**src/rtl/ctr_lfsr.sv**
```systemverilog
// Fibonacci XNOR LFSR counter, 3..16 bits, optional 2^WIDTH period, terminal-count auto-reload.
// out/tc registered (one-edge latency); no backpressure, every inc edge advances or reloads.
module ctr_lfsr #(
  parameter int               WIDTH   = 8,
  parameter int               FULL    = 0,
  parameter logic [WIDTH-1:0] RST_VAL = '0
) (
  input  logic             clk,
  input  logic             rst_n,
  input  logic             inc,
  input  logic             load,
  input  logic [WIDTH-1:0] seed,
  input  logic             tc_en,
  input  logic [WIDTH-1:0] tc_val,
  output logic [WIDTH-1:0] out,
  output logic             tc
);

  if (WIDTH < 3 || WIDTH > 16) begin : g_bad_width
    $error("ctr_lfsr: WIDTH must be 3..16");
  end
  if (FULL != 0 && FULL != 1) begin : g_bad_full
    $error("ctr_lfsr: FULL must be 0 or 1");
  end
  if (FULL == 0 && RST_VAL == {WIDTH{1'b1}}) begin : g_bad_rst
    $error("ctr_lfsr: all-ones RST_VAL is a lock-up state when FULL=0");
  end

  // Bit k of the tap list sits at out[k-1].
  function automatic logic [WIDTH-1:0] tap_mask();
    logic [15:0]      m16;
    logic [WIDTH-1:0] m;
    case (WIDTH)
      3:       m16 = 16'h0006;
      4:       m16 = 16'h000C;
      5:       m16 = 16'h0014;
      6:       m16 = 16'h0030;
      7:       m16 = 16'h0060;
      8:       m16 = 16'h00B8;
      9:       m16 = 16'h0110;
      10:      m16 = 16'h0240;
      11:      m16 = 16'h0500;
      12:      m16 = 16'h0829;
      13:      m16 = 16'h100D;
      14:      m16 = 16'h2015;
      15:      m16 = 16'h6000;
      16:      m16 = 16'hD008;
      default: m16 = 16'h0000;
    endcase
    m = '0;
    for (int i = 0; i < WIDTH && i < 16; i++) m[i] = m16[i];
    return m;
  endfunction

  localparam logic [WIDTH-1:0] TAPS = tap_mask();

  logic             fb;
  logic [WIDTH-1:0] nxt;
  logic             hit;

  // In full-period mode the feedback flips when the low bits are all ones,
  // splicing 1..1 in between 01..1 and 1..10.
  always_comb begin
    fb = ~^(out & TAPS);
    if (FULL != 0 && (&out[WIDTH-2:0])) fb = ~fb;
    nxt = {out[WIDTH-2:0], fb};
  end

  assign hit = inc && tc_en && (out == tc_val);

  always_ff @(posedge clk or negedge rst_n) begin
    if (!rst_n) begin
      out <= RST_VAL;
      tc  <= 1'b0;
    end else if (load) begin
      out <= seed;
      tc  <= 1'b0;
    end else if (hit) begin
      out <= seed;
      tc  <= 1'b1;
    end else if (inc) begin
      out <= nxt;
      tc  <= 1'b0;
    end else begin
      tc  <= 1'b0;
    end
  end

endmodule

```
**config.mk**
```make
export PLATFORM = ihp-sg13g2
export DESIGN_NAME = ctr_lfsr
export DESIGN_NICKNAME = d
export VERILOG_FILES = /design/src/rtl/ctr_lfsr.sv
export SDC_FILE = /design/constraint.sdc
export NUM_CORES = 1
export LEC_CHECK = 0
export BUFFER_PORTS_ARGS = -buffer_cell sg13g2_buf_2
export CELL_PAD_IN_SITES_DETAIL_PLACEMENT = 2
export CELL_PAD_IN_SITES_GLOBAL_PLACEMENT = 2
export CORE_MARGIN = 22
export CORE_UTILIZATION = 26
export DETAILED_ROUTE_END_ITERATION = 7
export GPL_TIMING_DRIVEN = 0
export PLACE_DENSITY = 0.8
export SETUP_SLACK_MARGIN = 0.15
export SLEW_MARGIN = 20
export SYNTH_ARGS = -nofsm -noshare
export SYNTH_HDL_FRONTEND = slang
export SYNTH_SLANG_ARGS = --single-unit
```
**constraint.sdc**
```tcl
create_clock -name clk -period 1.1 [get_ports clk]
set_clock_uncertainty 0.05 [all_clocks]
set_input_delay 0.055 -clock clk [delete_from_list [all_inputs] [get_ports clk]]
set_output_delay 0.055 -clock clk [all_outputs]
set_load 0.05 [all_outputs]
```
**Yosys cells after proc, flatten, opt, wreduce, memory -nomap -nowiden**

Cells that the tools add are included.

- Register bits after elaboration: 9
- Input bits: 21
- Output and inout port bits: 9
- Logic and storage cells: 12

- Equal/unequal tests: 1
- Muxes and demuxes: 5
- Reductions and logical operators: 4

Operators with widths:

| operator | number |
|---|---|
| $mux 8 | 3 |
| $eq 8x8->1 | 1 |
| $reduce_xnor 8->1 | 1 |
| $reduce_bool 3->1 | 1 |
| $logic_and 1x1->1 | 2 |
| $mux 1 | 2 |

**Depth between registers and ports, before layout**

Gate-level depths: netlist (run 1).

- Word-level depth: 4
- Depth in mapped cells: 7
- Gate-level depth less buffers: 5

**Worst setup path after synthesis (run 1)**

OpenSTA, ideal clock, no wires.

- Path kind: reg2reg
- Start point: register out[7]
- End point: register out[4]
- Library setup time: 122 ps
- Required time: 928 ps
- Path slack: -120 ps
- Path buffers: 2
- Data arrival time: 1048 ps
- Cell stages (with the launch flop): 8
- Clock period less this slack: 1220 ps
- Cells stage by stage: dfrbpq_1 -> xor2_1 -> nor4_1 -> nand4_1 -> buf_4 -> buf_8 -> or2_1 -> nand3_1

- Cells in the longest elaborated chain, start to end: 4
- Elaborated cells on any way between the ends: 5
- Those cells by class: eq/ne (1); mux (2); reduce/logical (2)

RTL lines:

| item | line | text |
|---|---|---|
| start, declared | 15 | `output logic [WIDTH-1:0] out,` |
| start signal, assigned | 82 | `out <= nxt;` |
| $eq 8x8->1 (*) | 69 | `assign hit = inc && tc_en && (out == tc_val);` |
| $logic_and 1x1->1 (*) | 69 |  |
| $mux 8 | 78 | `end else if (hit) begin` |
| $mux 8 | 75 | `end else if (load) begin` |

Mark *: on every way between the ends. The rest lies on a longest branch, timed or not.
A chain may end at the register's enable or synchronous reset.

**Worst setup path in the final report (run 1)**

- Start point: register out[2]
- End point: register out[4]

Same word-level chain as after synthesis.

==> run summary, run 1 <==
Status - finished, violations left
Violated checks - setup timing
TNS Setup - -0.927 ns
Vias in the first global route - 737
Max Cap Viol - 0
Metal2 Track Usage GR - 0.116
Area growth syn-to-layout - 40.2%
Routed wire per std cell - 30.3 um
Synth top area share - 0.396
Initial core utilization - 0.266
Pwr Total - 0.857 mW
Hold Buf Count CTS - 0
Gr ovfl total - 0
Fmax - 819 MHz
Seq cells post-synth - 9
Final wirelength - 3480 um
Clock slew at reported path FFs - 0.06 ns
Num CTS Buffers - 3
Setup crit end kind - flop
Final core utilization - 0.372
R2r setup slk - -0.12 ns
VDD IR-drop max - 6.49 mV
Worst-skew pair later-pin latency - 0.16 ns
GPL Wtd Cong - 0.525
Synth top area cells - dfrbpq_1 (40%), nand3_1 (13%), xor2_1 (9.1%)
CTS tree - built
Finish-stage setup viols - 9
DRC viols - 0
Sequential share of the synthesized area - 0.396
# Taps - 0
I/O Pins - 30
Rows - 17
Die Y - 109 um
Fin crit share - 1.11
Placed instance area - 1420 um^2
Slew HR - 0.905
Worst r2r src - out[2]
Width of the die - 109 um
Hold crit path type - input pin to asynchronous set/reset pin
Largest net degree at the start of global routing - 9
Area leader, netlist - dfrbpq_1
Worst setup margin - -0.121 ns
Max-fanout violation count - 0
Critical setup path kind - flop to flop
Via Count - 624
Port Buffers - 29
Crit path time final - 1.22 ns
DRT Pass-1 Iters - 4
Crit start category - flop
Core Box Area - 4190 um^2
Crit Path Max Fanout - 8
Final Hold Viols - 0
Fillers - 307
Critical Path End - out[4]
Clock Tree Root - buf_2
Sink Count - 9
FF/Latch Area - 454 um^2
Initial antenna violation count - 0
Pwr/cell area - 549 nW/um^2
Crit. Startpoint - out[2]
Unrepaired setup endpoints after global routing - yes
Multi-input gate area - 621 um^2
GRT Total Usage - 0.0419
Max Slew Vio Count - 0
Nets - 137
Cell Area, Synth - 1110 um^2
Metal4 Usage GRT - 0
DIE AREA - 12000 um^2
ANT nets after route - 0
Reg2reg end - out[4]
Final Cell Area - 1560 um^2
First-pass GRT wire length - 5340 um
Share of cells above drive strength 1 - 0.487
Worst-margin pin slew - 0.237 ns
Syn avg cell area - 15.7 um^2
Top Usage Layer GRT - Metal2
H-tree Lvls - 1
Synth Warn # - 1
Lkg Pwr - 168 nW
Required @ worst endpoint - 1.09 ns
Path depth of the worst reg2reg path - 8
Max Root-Sink Buffers - 2
Initial DRC count - 22
Synthesized instance count - 71
Metal3 GRT Util - 0.0595
WP data arrival - 1.21 ns
Mean number of vias per cell - 5.43
Mapped Nets - 92
Antenna diode count - 0
Post-synth cell types - 17
-- critical path, cell delays in order, from the launching register on --
cell	delay, ns
dfrbpq_2	0.20
xor2_1	0.11
nor4_2	0.19
nand4_1	0.14
buf_4	0.12
buf_8	0.08
buf_16	0.07
or2_1	0.10
nand3_1	0.04
-- cell families (layout without fill, tap and decap cells) --
| group | Yosys count | after routing | share of synthesized area |
|---|---|---|---|
| flip-flops | 9 | 9 | 0.396 |
| buffers and inverters | 4 | 48 | 0.0603 |
| AND/OR/NAND/NOR | 39 | 39 | 0.323 |
| AO/OA/AOI/OAI | 8 | 8 | 0.0779 |
| XOR/XNOR | 11 | 11 | 0.143 |
-- report_power, final --
| group | internal [mW] | switching, mW | total (mW) |
|---|---|---|---|
| combinational | 0.0906 | 0.134 | 0.224 |
| clock | 0.0569 | 0.0717 | 0.129 |
| sequential | 0.483 | 0.0212 | 0.504 |
| total | 0.631 | 0.227 | 0.857 |
-- flip-flops by register name (all words and copies together), names as in the netlist --
| name | cells |
|---|---|
| tc | 1 |
| out | 8 |
-- cell usage after synthesis, drive strengths merged --
master,n
dfrbpq,9
a22oi,8
nand2,8
nor2b,1
nand3,16
xor2,7
and2,1
or2,8
nor4,1
nor3,1
xnor2,4
nand4,1
buf,4
nor2,2
-- cells in the final DEF (no fill, tap or decap), types with 2 or more instances in the layout --
cell / netlist / layout
nor2_2: 1 / 2
or2_2: 7 / 7
buf_2: 0 / 32
dfrbpq_2: 0 / 7
nand2_1: 8 / 8
a22oi_1: 8 / 8
xnor2_1: 4 / 4
nand3_1: 16 / 16
buf_4: 3 / 4
buf_1: 0 / 9
dfrbpq_1: 9 / 2
xor2_1: 7 / 7
-- worst min path at each step --
stage	startpoint	end	slack, ns
final	rst_n	tc	0.01
after global routing	rst_n	tc	0.006
after CTS	rst_n	tc	0.02
after detailed placement	rst_n	tc	0.18
after global placement	seed[1]	out[1]	0.23
after floorplan	rst_n	out[6]	0.10
-- metal layers --
metal / wire [um] / vias up
Metal1: - / 347
Metal4: 0 / 0
Metal2: 2100 / 277
Metal3: 1380 / 0
Metal5: 0 / -
-- layout make-up --
type,instances,area share
clock buffers,3,0.0174
multi-input cells,58,0.397
flip-flops and latches,9,0.290
plain buffers,4,0.0430
clock inverters,1,0.00348
repair buffers,40,0.249
-- through the flow --
step           hold slack [ns]  setup WS (ns)  std cells
6_report                0.0148         -0.121        115
4_1_cts                 0.0195         -0.139        115
3_5_place_dp             0.184         -0.364        104
3_3_place_gp             0.232        -0.0417        100
5_1_grt                0.00599         -0.206        115
2_1_floorplan            0.102       -0.00722         71
-- repair_timing --
action                     in CTS  in global routing
resized for setup               6                  0
setup buffers                   7                  0
pin swaps                       4                  4
setup endpoints to repair       9                  9
Note: power is estimated with default switching activity, not from simulation.
==> run 2, diff against run 1 <==
BUFFER_PORTS_ARGS = default   (was -buffer_cell sg13g2_buf_2)
CORE_AREA = 22 22 85 88   (was default)
CORE_MARGIN = default   (was 22)
CORE_UTILIZATION = default   (was 26)
DIE_AREA = 0 0 107 110   (was default)
DONT_BUFFER_PORTS = 1   (was default)
PLACE_DENSITY = 0.71   (was 0.8)
==> run 2 against run 1 <==
Effect of this change:
- the flow still finishes with violations (setup timing)
- critical path depth unchanged
- cell count down 27%
- sequential share of layout area up 5.4 points
- register-to-register slack worse by 0.08 ns
- combinational power down 54%
- non-clock buffer count down 31
- largest power group unchanged
==> run summary, run 2 (synthesis results as in run 1) <==
Share of cells above drive strength 1 - 0.333
Most common cell after layout, fill and taps aside - nand3_1
Vias in the first global route - 648
Crit path time final - 1.30 ns
Initial antenna violation count - 0
Pwr/cell area - 610 nW/um^2
GPL Wtd Cong - 0.477
H-tree Lvls - 1
Sink Count - 9
Required @ worst endpoint - 1.08 ns
Port Buffers - 0
Crit Path Max Fanout - 4
Worst-margin pin slew - 0.279 ns
Critical-path top delay cell - dfrbpq_2
Placed instance area - 1150 um^2
Width of the die - 107 um
Die Y - 110 um
Internal - 0.596 mW
Final Cell Area - 1320 um^2
Clock Power Share - 0.161
Hold_ws - 0.00986 ns
Initial core utilization - 0.276
First-pass GRT wire length - 4850 um
Max Cap Viol - 0
Gr ovfl total - 0
Status - finished, violations left
Sequential Power Share - 0.710
Fmax - 770 MHz
Placed Cells - 74
Unrepaired setup endpoints after global routing - yes
Switch share - 0.259
Detailed Place HPWL - 2440 um
Critical setup path kind - flop to flop
I/O Pins - 30
Violated checks - setup timing
Crit-path cells - xor2_1, nor4_2, nand4_1, buf_4, buf_8, buf_8, nand3_1, nand3_1
GRT Total Usage - 0.0392
Hold path startpoint - seed[1]
CTS tree - built
Clock Tree Root - buf_2
Hold crit path type - input pin to flop
Most frequent cells in the layout - nand3_1 (16), nand2_1 (8), a22oi_1 (8)
Final Hold Viols - 0
Lkg Pwr - 175 nW
WP data arrival - 1.28 ns
Worst-skew pair later-pin latency - 0.16 ns
Core Box Area - 4040 um^2
Area growth syn-to-layout - 18.4%
Via Count - 538
Final wirelength - 3190 um
Bufs and invs on worst path - 3
Rows - 17
Initial DRC count - 28
DRT Pass-1 Iters - 4
Nets - 106
Pwr Total - 0.805 mW
Metal2 wire length - 1810 um
Crit. Startpoint - out[0]
Top Family by Delay on Critical Path - simple AND/OR/NAND/NOR gates
DRC viols - 0
Num CTS Buffers - 3
Largest registers - out x8, tc x1
DIE AREA - 11800 um^2
Slew HR - 0.889
# Taps - 0
Max Slew Vio Count - 0
Max incr delay on CP - 0.28 ns
Setup crit end kind - flop
Finished Layout Cells - 84
Antenna diode count - 0
Clock slew at reported path FFs - 0.06 ns
Metal4 WL - 9 um
Reg with most FFs - out
Max-fanout violation count - 0
ANT nets after route - 0
Mean number of vias per cell - 6.40
Max Root-Sink Buffers - 2
NetSw - 0.208 mW
Logic pwr share - 0.129
Routed wire per std cell - 38.0 um
Worst setup margin - -0.200 ns
Crit start category - flop
Worst r2r src - out[0]
Max reg flops - 8
Fin crit share - 1.18
Metal3 wire length - 1370 um
VDD IR-drop max - 2.53 mV
Finish-stage setup viols - 9
Largest net degree at the start of global routing - 10
==> run 2: path summary, 6_finish.rpt <==
| check | endpoint | slack, ns | cells past startpoint |
|---|---|---|---|
| max | out[2] | -0.20 | 8 |
| min | out[1] | 0.01 | 2 |
| max reg2reg | out[2] | -0.20 | 8 |
| min reg2reg | out[3] | 0.38 | 2 |
| max in group asynchronous | out[5] | 0.34 | 2 |
| min in group asynchronous | tc | 0.33 | 1 |
==> run 2: power groups by stage <==
stage                     Clock (mW)  Combinational, mW  Sequential (mW)
after floorplan                    0             0.0737            0.565
after global placement             0             0.0842            0.579
after detailed placement           0             0.0895            0.581
after CTS                      0.133              0.100            0.573
after global routing           0.146              0.116            0.576
final                          0.130              0.104            0.571
==> run 2: final cells by class <==
cell class | instances | area (um^2)
Fill cell | 289 | 2720
Clock buffer | 3 | 27.2
Buffer | 4 | 67.1
Multi-Input combinational cell | 58 | 621
Sequential cell | 9 | 454
Timing Repair Buffer | 9 | 145
Clock inverter | 1 | 5.44
==> run 2: timing repair <==
item / 4_1_cts / 5_1_grt
cloned: 0 / 0
hold buffers: 1 / 1
setup buffers: 3 / 0
resized for setup: 8 / 2
pin swaps: 3 / 5
endpoints found under the setup margin: 9 / 9
hold endpoints to repair: 9 / 1
==> run 2: per-stage QoR <==
stage,setup slack [ns],utilization,TNS [ns]
final,-0.200,0.326,-1.63
after global routing,-0.316,0.326,-2.60
after CTS,-0.231,0.317,-1.95
after detailed placement,-0.364,0.284,-2.64
after global placement,-0.118,0.279,-0.868
after floorplan,-0.00722,-,-0.00722
==> run 2: layer usage <==
layer | GRT usage | part of all wire
Metal2 | 0.103 | 0.57
Metal5 | 0 | 0
Metal3 | 0.0586 | 0.43
Metal4 | 0 | 0.0028
==> run 3, diff against run 2 <==
HOLD_SLACK_MARGIN = 0.06   (was default)
==> run 3 against run 2 <==
Effect of this change:
- the run still ends with setup timing unresolved
- combinational power is 17% higher
- sequential share of layout area is 2.4 points lower
- non-clock buffer count is 7 higher
- global-route usage is 0.13 points higher
- final area is 7.4% higher
- worst setup slack better by 0.0076 ns
- core utilization is 2.4 points higher
- critical path depth stayed put
- largest cell class unchanged
- largest power group unchanged
- highest routed layer unchanged
==> run summary, run 3 (synthesis results as in run 1) <==
Placed Cells - 74
Area growth syn-to-layout - 27.2%
Max Root-Sink Buffers - 2
Hold_ws - 0.0690 ns
Path depth of the worst reg2reg path - 8
Critical-path top delay cell - dfrbpq_2
Mean number of vias per cell - 6.40
Max-fanout violation count - 0
Lkg Pwr - 171 nW
Antenna diode count - 0
Fmax - 774 MHz
Crit-path cells - xor2_1, nor4_2, nand4_1, buf_4, buf_8, buf_16, or2_1, nand3_1
Status - finished, violations left
DRC viols - 0
Worst-skew pair later-pin latency - 0.16 ns
Hold path cells - 3
Setup crit end kind - flop
Worst setup margin - -0.192 ns
GPL Wtd Cong - 0.477
Crit. Startpoint - out[0]
Final wirelength - 3220 um
Sink Count - 9
DIE AREA - 11800 um^2
Crit Path Max Fanout - 8
Die Y - 110 um
DRT Pass-1 Iters - 3
Width of the die - 107 um
Rows - 17
Largest net degree at the start of global routing - 10
Most frequent cells in the layout - nand3_1 (16), dlygate4sd3_1 (9), nand2_1 (8), a22oi_1 (8)
I/O Pins - 30
Hold crit path type - input pin to flop
Max Slew Vio Count - 0
Vias in the first global route - 682
VDD IR-drop max - 4.10 mV
Reg with most FFs - out
Gr ovfl total - 0
First-pass GRT wire length - 5080 um
H-tree Lvls - 1
Max reg flops - 8
Share of cells above drive strength 1 - 0.297
GRT Total Usage - 0.0404
Worst r2r src - out[0]
Unrepaired setup endpoints after global routing - yes
Required @ worst endpoint - 1.09 ns
Initial antenna violation count - 0
Initial core utilization - 0.276
Num CTS Buffers - 3
Critical setup path kind - flop to flop
Slew HR - 0.886
Core Box Area - 4040 um^2
Initial DRC count - 22
Detailed Place HPWL - 2440 um
Port Buffers - 0
Most common cell after layout, fill and taps aside - nand3_1
WP data arrival - 1.28 ns
Largest registers - out x8, tc x1
Routed wire per std cell - 35.4 um
Crit path time final - 1.29 ns
Violated checks - setup timing
Hold path startpoint - seed[2]
Max Cap Viol - 0
Finish-stage setup viols - 9
CTS tree - built
Clock Tree Root - buf_2
Finished Layout Cells - 91
TNS Setup - -1.59 ns
Worst-margin pin slew - 0.286 ns
# Taps - 0
Via Count - 582
ANT nets after route - 0
Crit start category - flop
Clock slew at reported path FFs - 0.06 ns
Nets - 113
Pwr/cell area - 581 nW/um^2
Fin crit share - 1.17
Final Hold Viols - 0
Max incr delay on CP - 0.27 ns
run 3: changes by cell type in the layout (fill, tap and decap cells not counted):
| cell | before | now |
|---|---|---|
| buf_8 | 2 | 1 |
| dlygate4sd3_1 | 2 | 9 |
| buf_1 | 4 | 5 |
run 3: layout make-up:
type                    instances  area [um^2]
clock buffers                   3         27.2
multi-input cells              58          621
repair buffers                 16          243
flip-flops and latches          9          454
plain buffers                   4         67.1
clock inverters                 1         5.44
fillers                       283         2620
run 3: worst paths after layout:
path | endpoint | slack, ns
min in group asynchronous | tc | 0.33
worst max-delay path | out[4] | -0.19
worst min-delay path | out[2] | 0.07
max in group asynchronous | out[5] | 0.36
worst max register to register | out[4] | -0.19
worst min register to register | out[3] | 0.38
run 3: timing repair:
item,in CTS,in global routing
hold endpoints to repair,17,0
setup buffers,3,0
hold buffers,9,0
pin swaps,3,3
resized for setup,8,0
endpoints found under the setup margin,9,9
run 3: critical path, delay by kind of cell, from the launching register on:
family                 cells  cell delay, ns
XOR/XNOR                   1            0.14
buffers and inverters      3            0.27
flip-flops                 1            0.27
AND/OR/NAND/NOR            4            0.45
run 3: metal layers:
metal | wire length [um] | vias up | GRT usage | share of wire
Metal5 | 0 | - | 0 | 0
Metal4 | 10 | 0 | 0 | 0.0031
Metal3 | 1310 | 2 | 0.0570 | 0.41
Metal2 | 1900 | 282 | 0.111 | 0.59
Metal1 | - | 298 | - | -
run 3: per-stage QoR:
stage	power [mW]	worst slack [ns]	instance area, um^2	util
detailed placement	0.670	-0.364	1150	0.284
CTS	0.826	-0.231	1410	0.349
finish	0.824	-0.192	1420	0.351
global placement	0.664	-0.118	1130	0.279
global route	0.860	-0.308	1420	0.351
floorplan	0.639	-0.00722	1130	-
run 3: report_power, final:
| part | internal (mW) | switching, mW |
|---|---|---|
| registers | 0.484 | 0.0871 |
| clock network | 0.0570 | 0.0736 |
| logic | 0.0679 | 0.0539 |
| total | 0.609 | 0.215 |
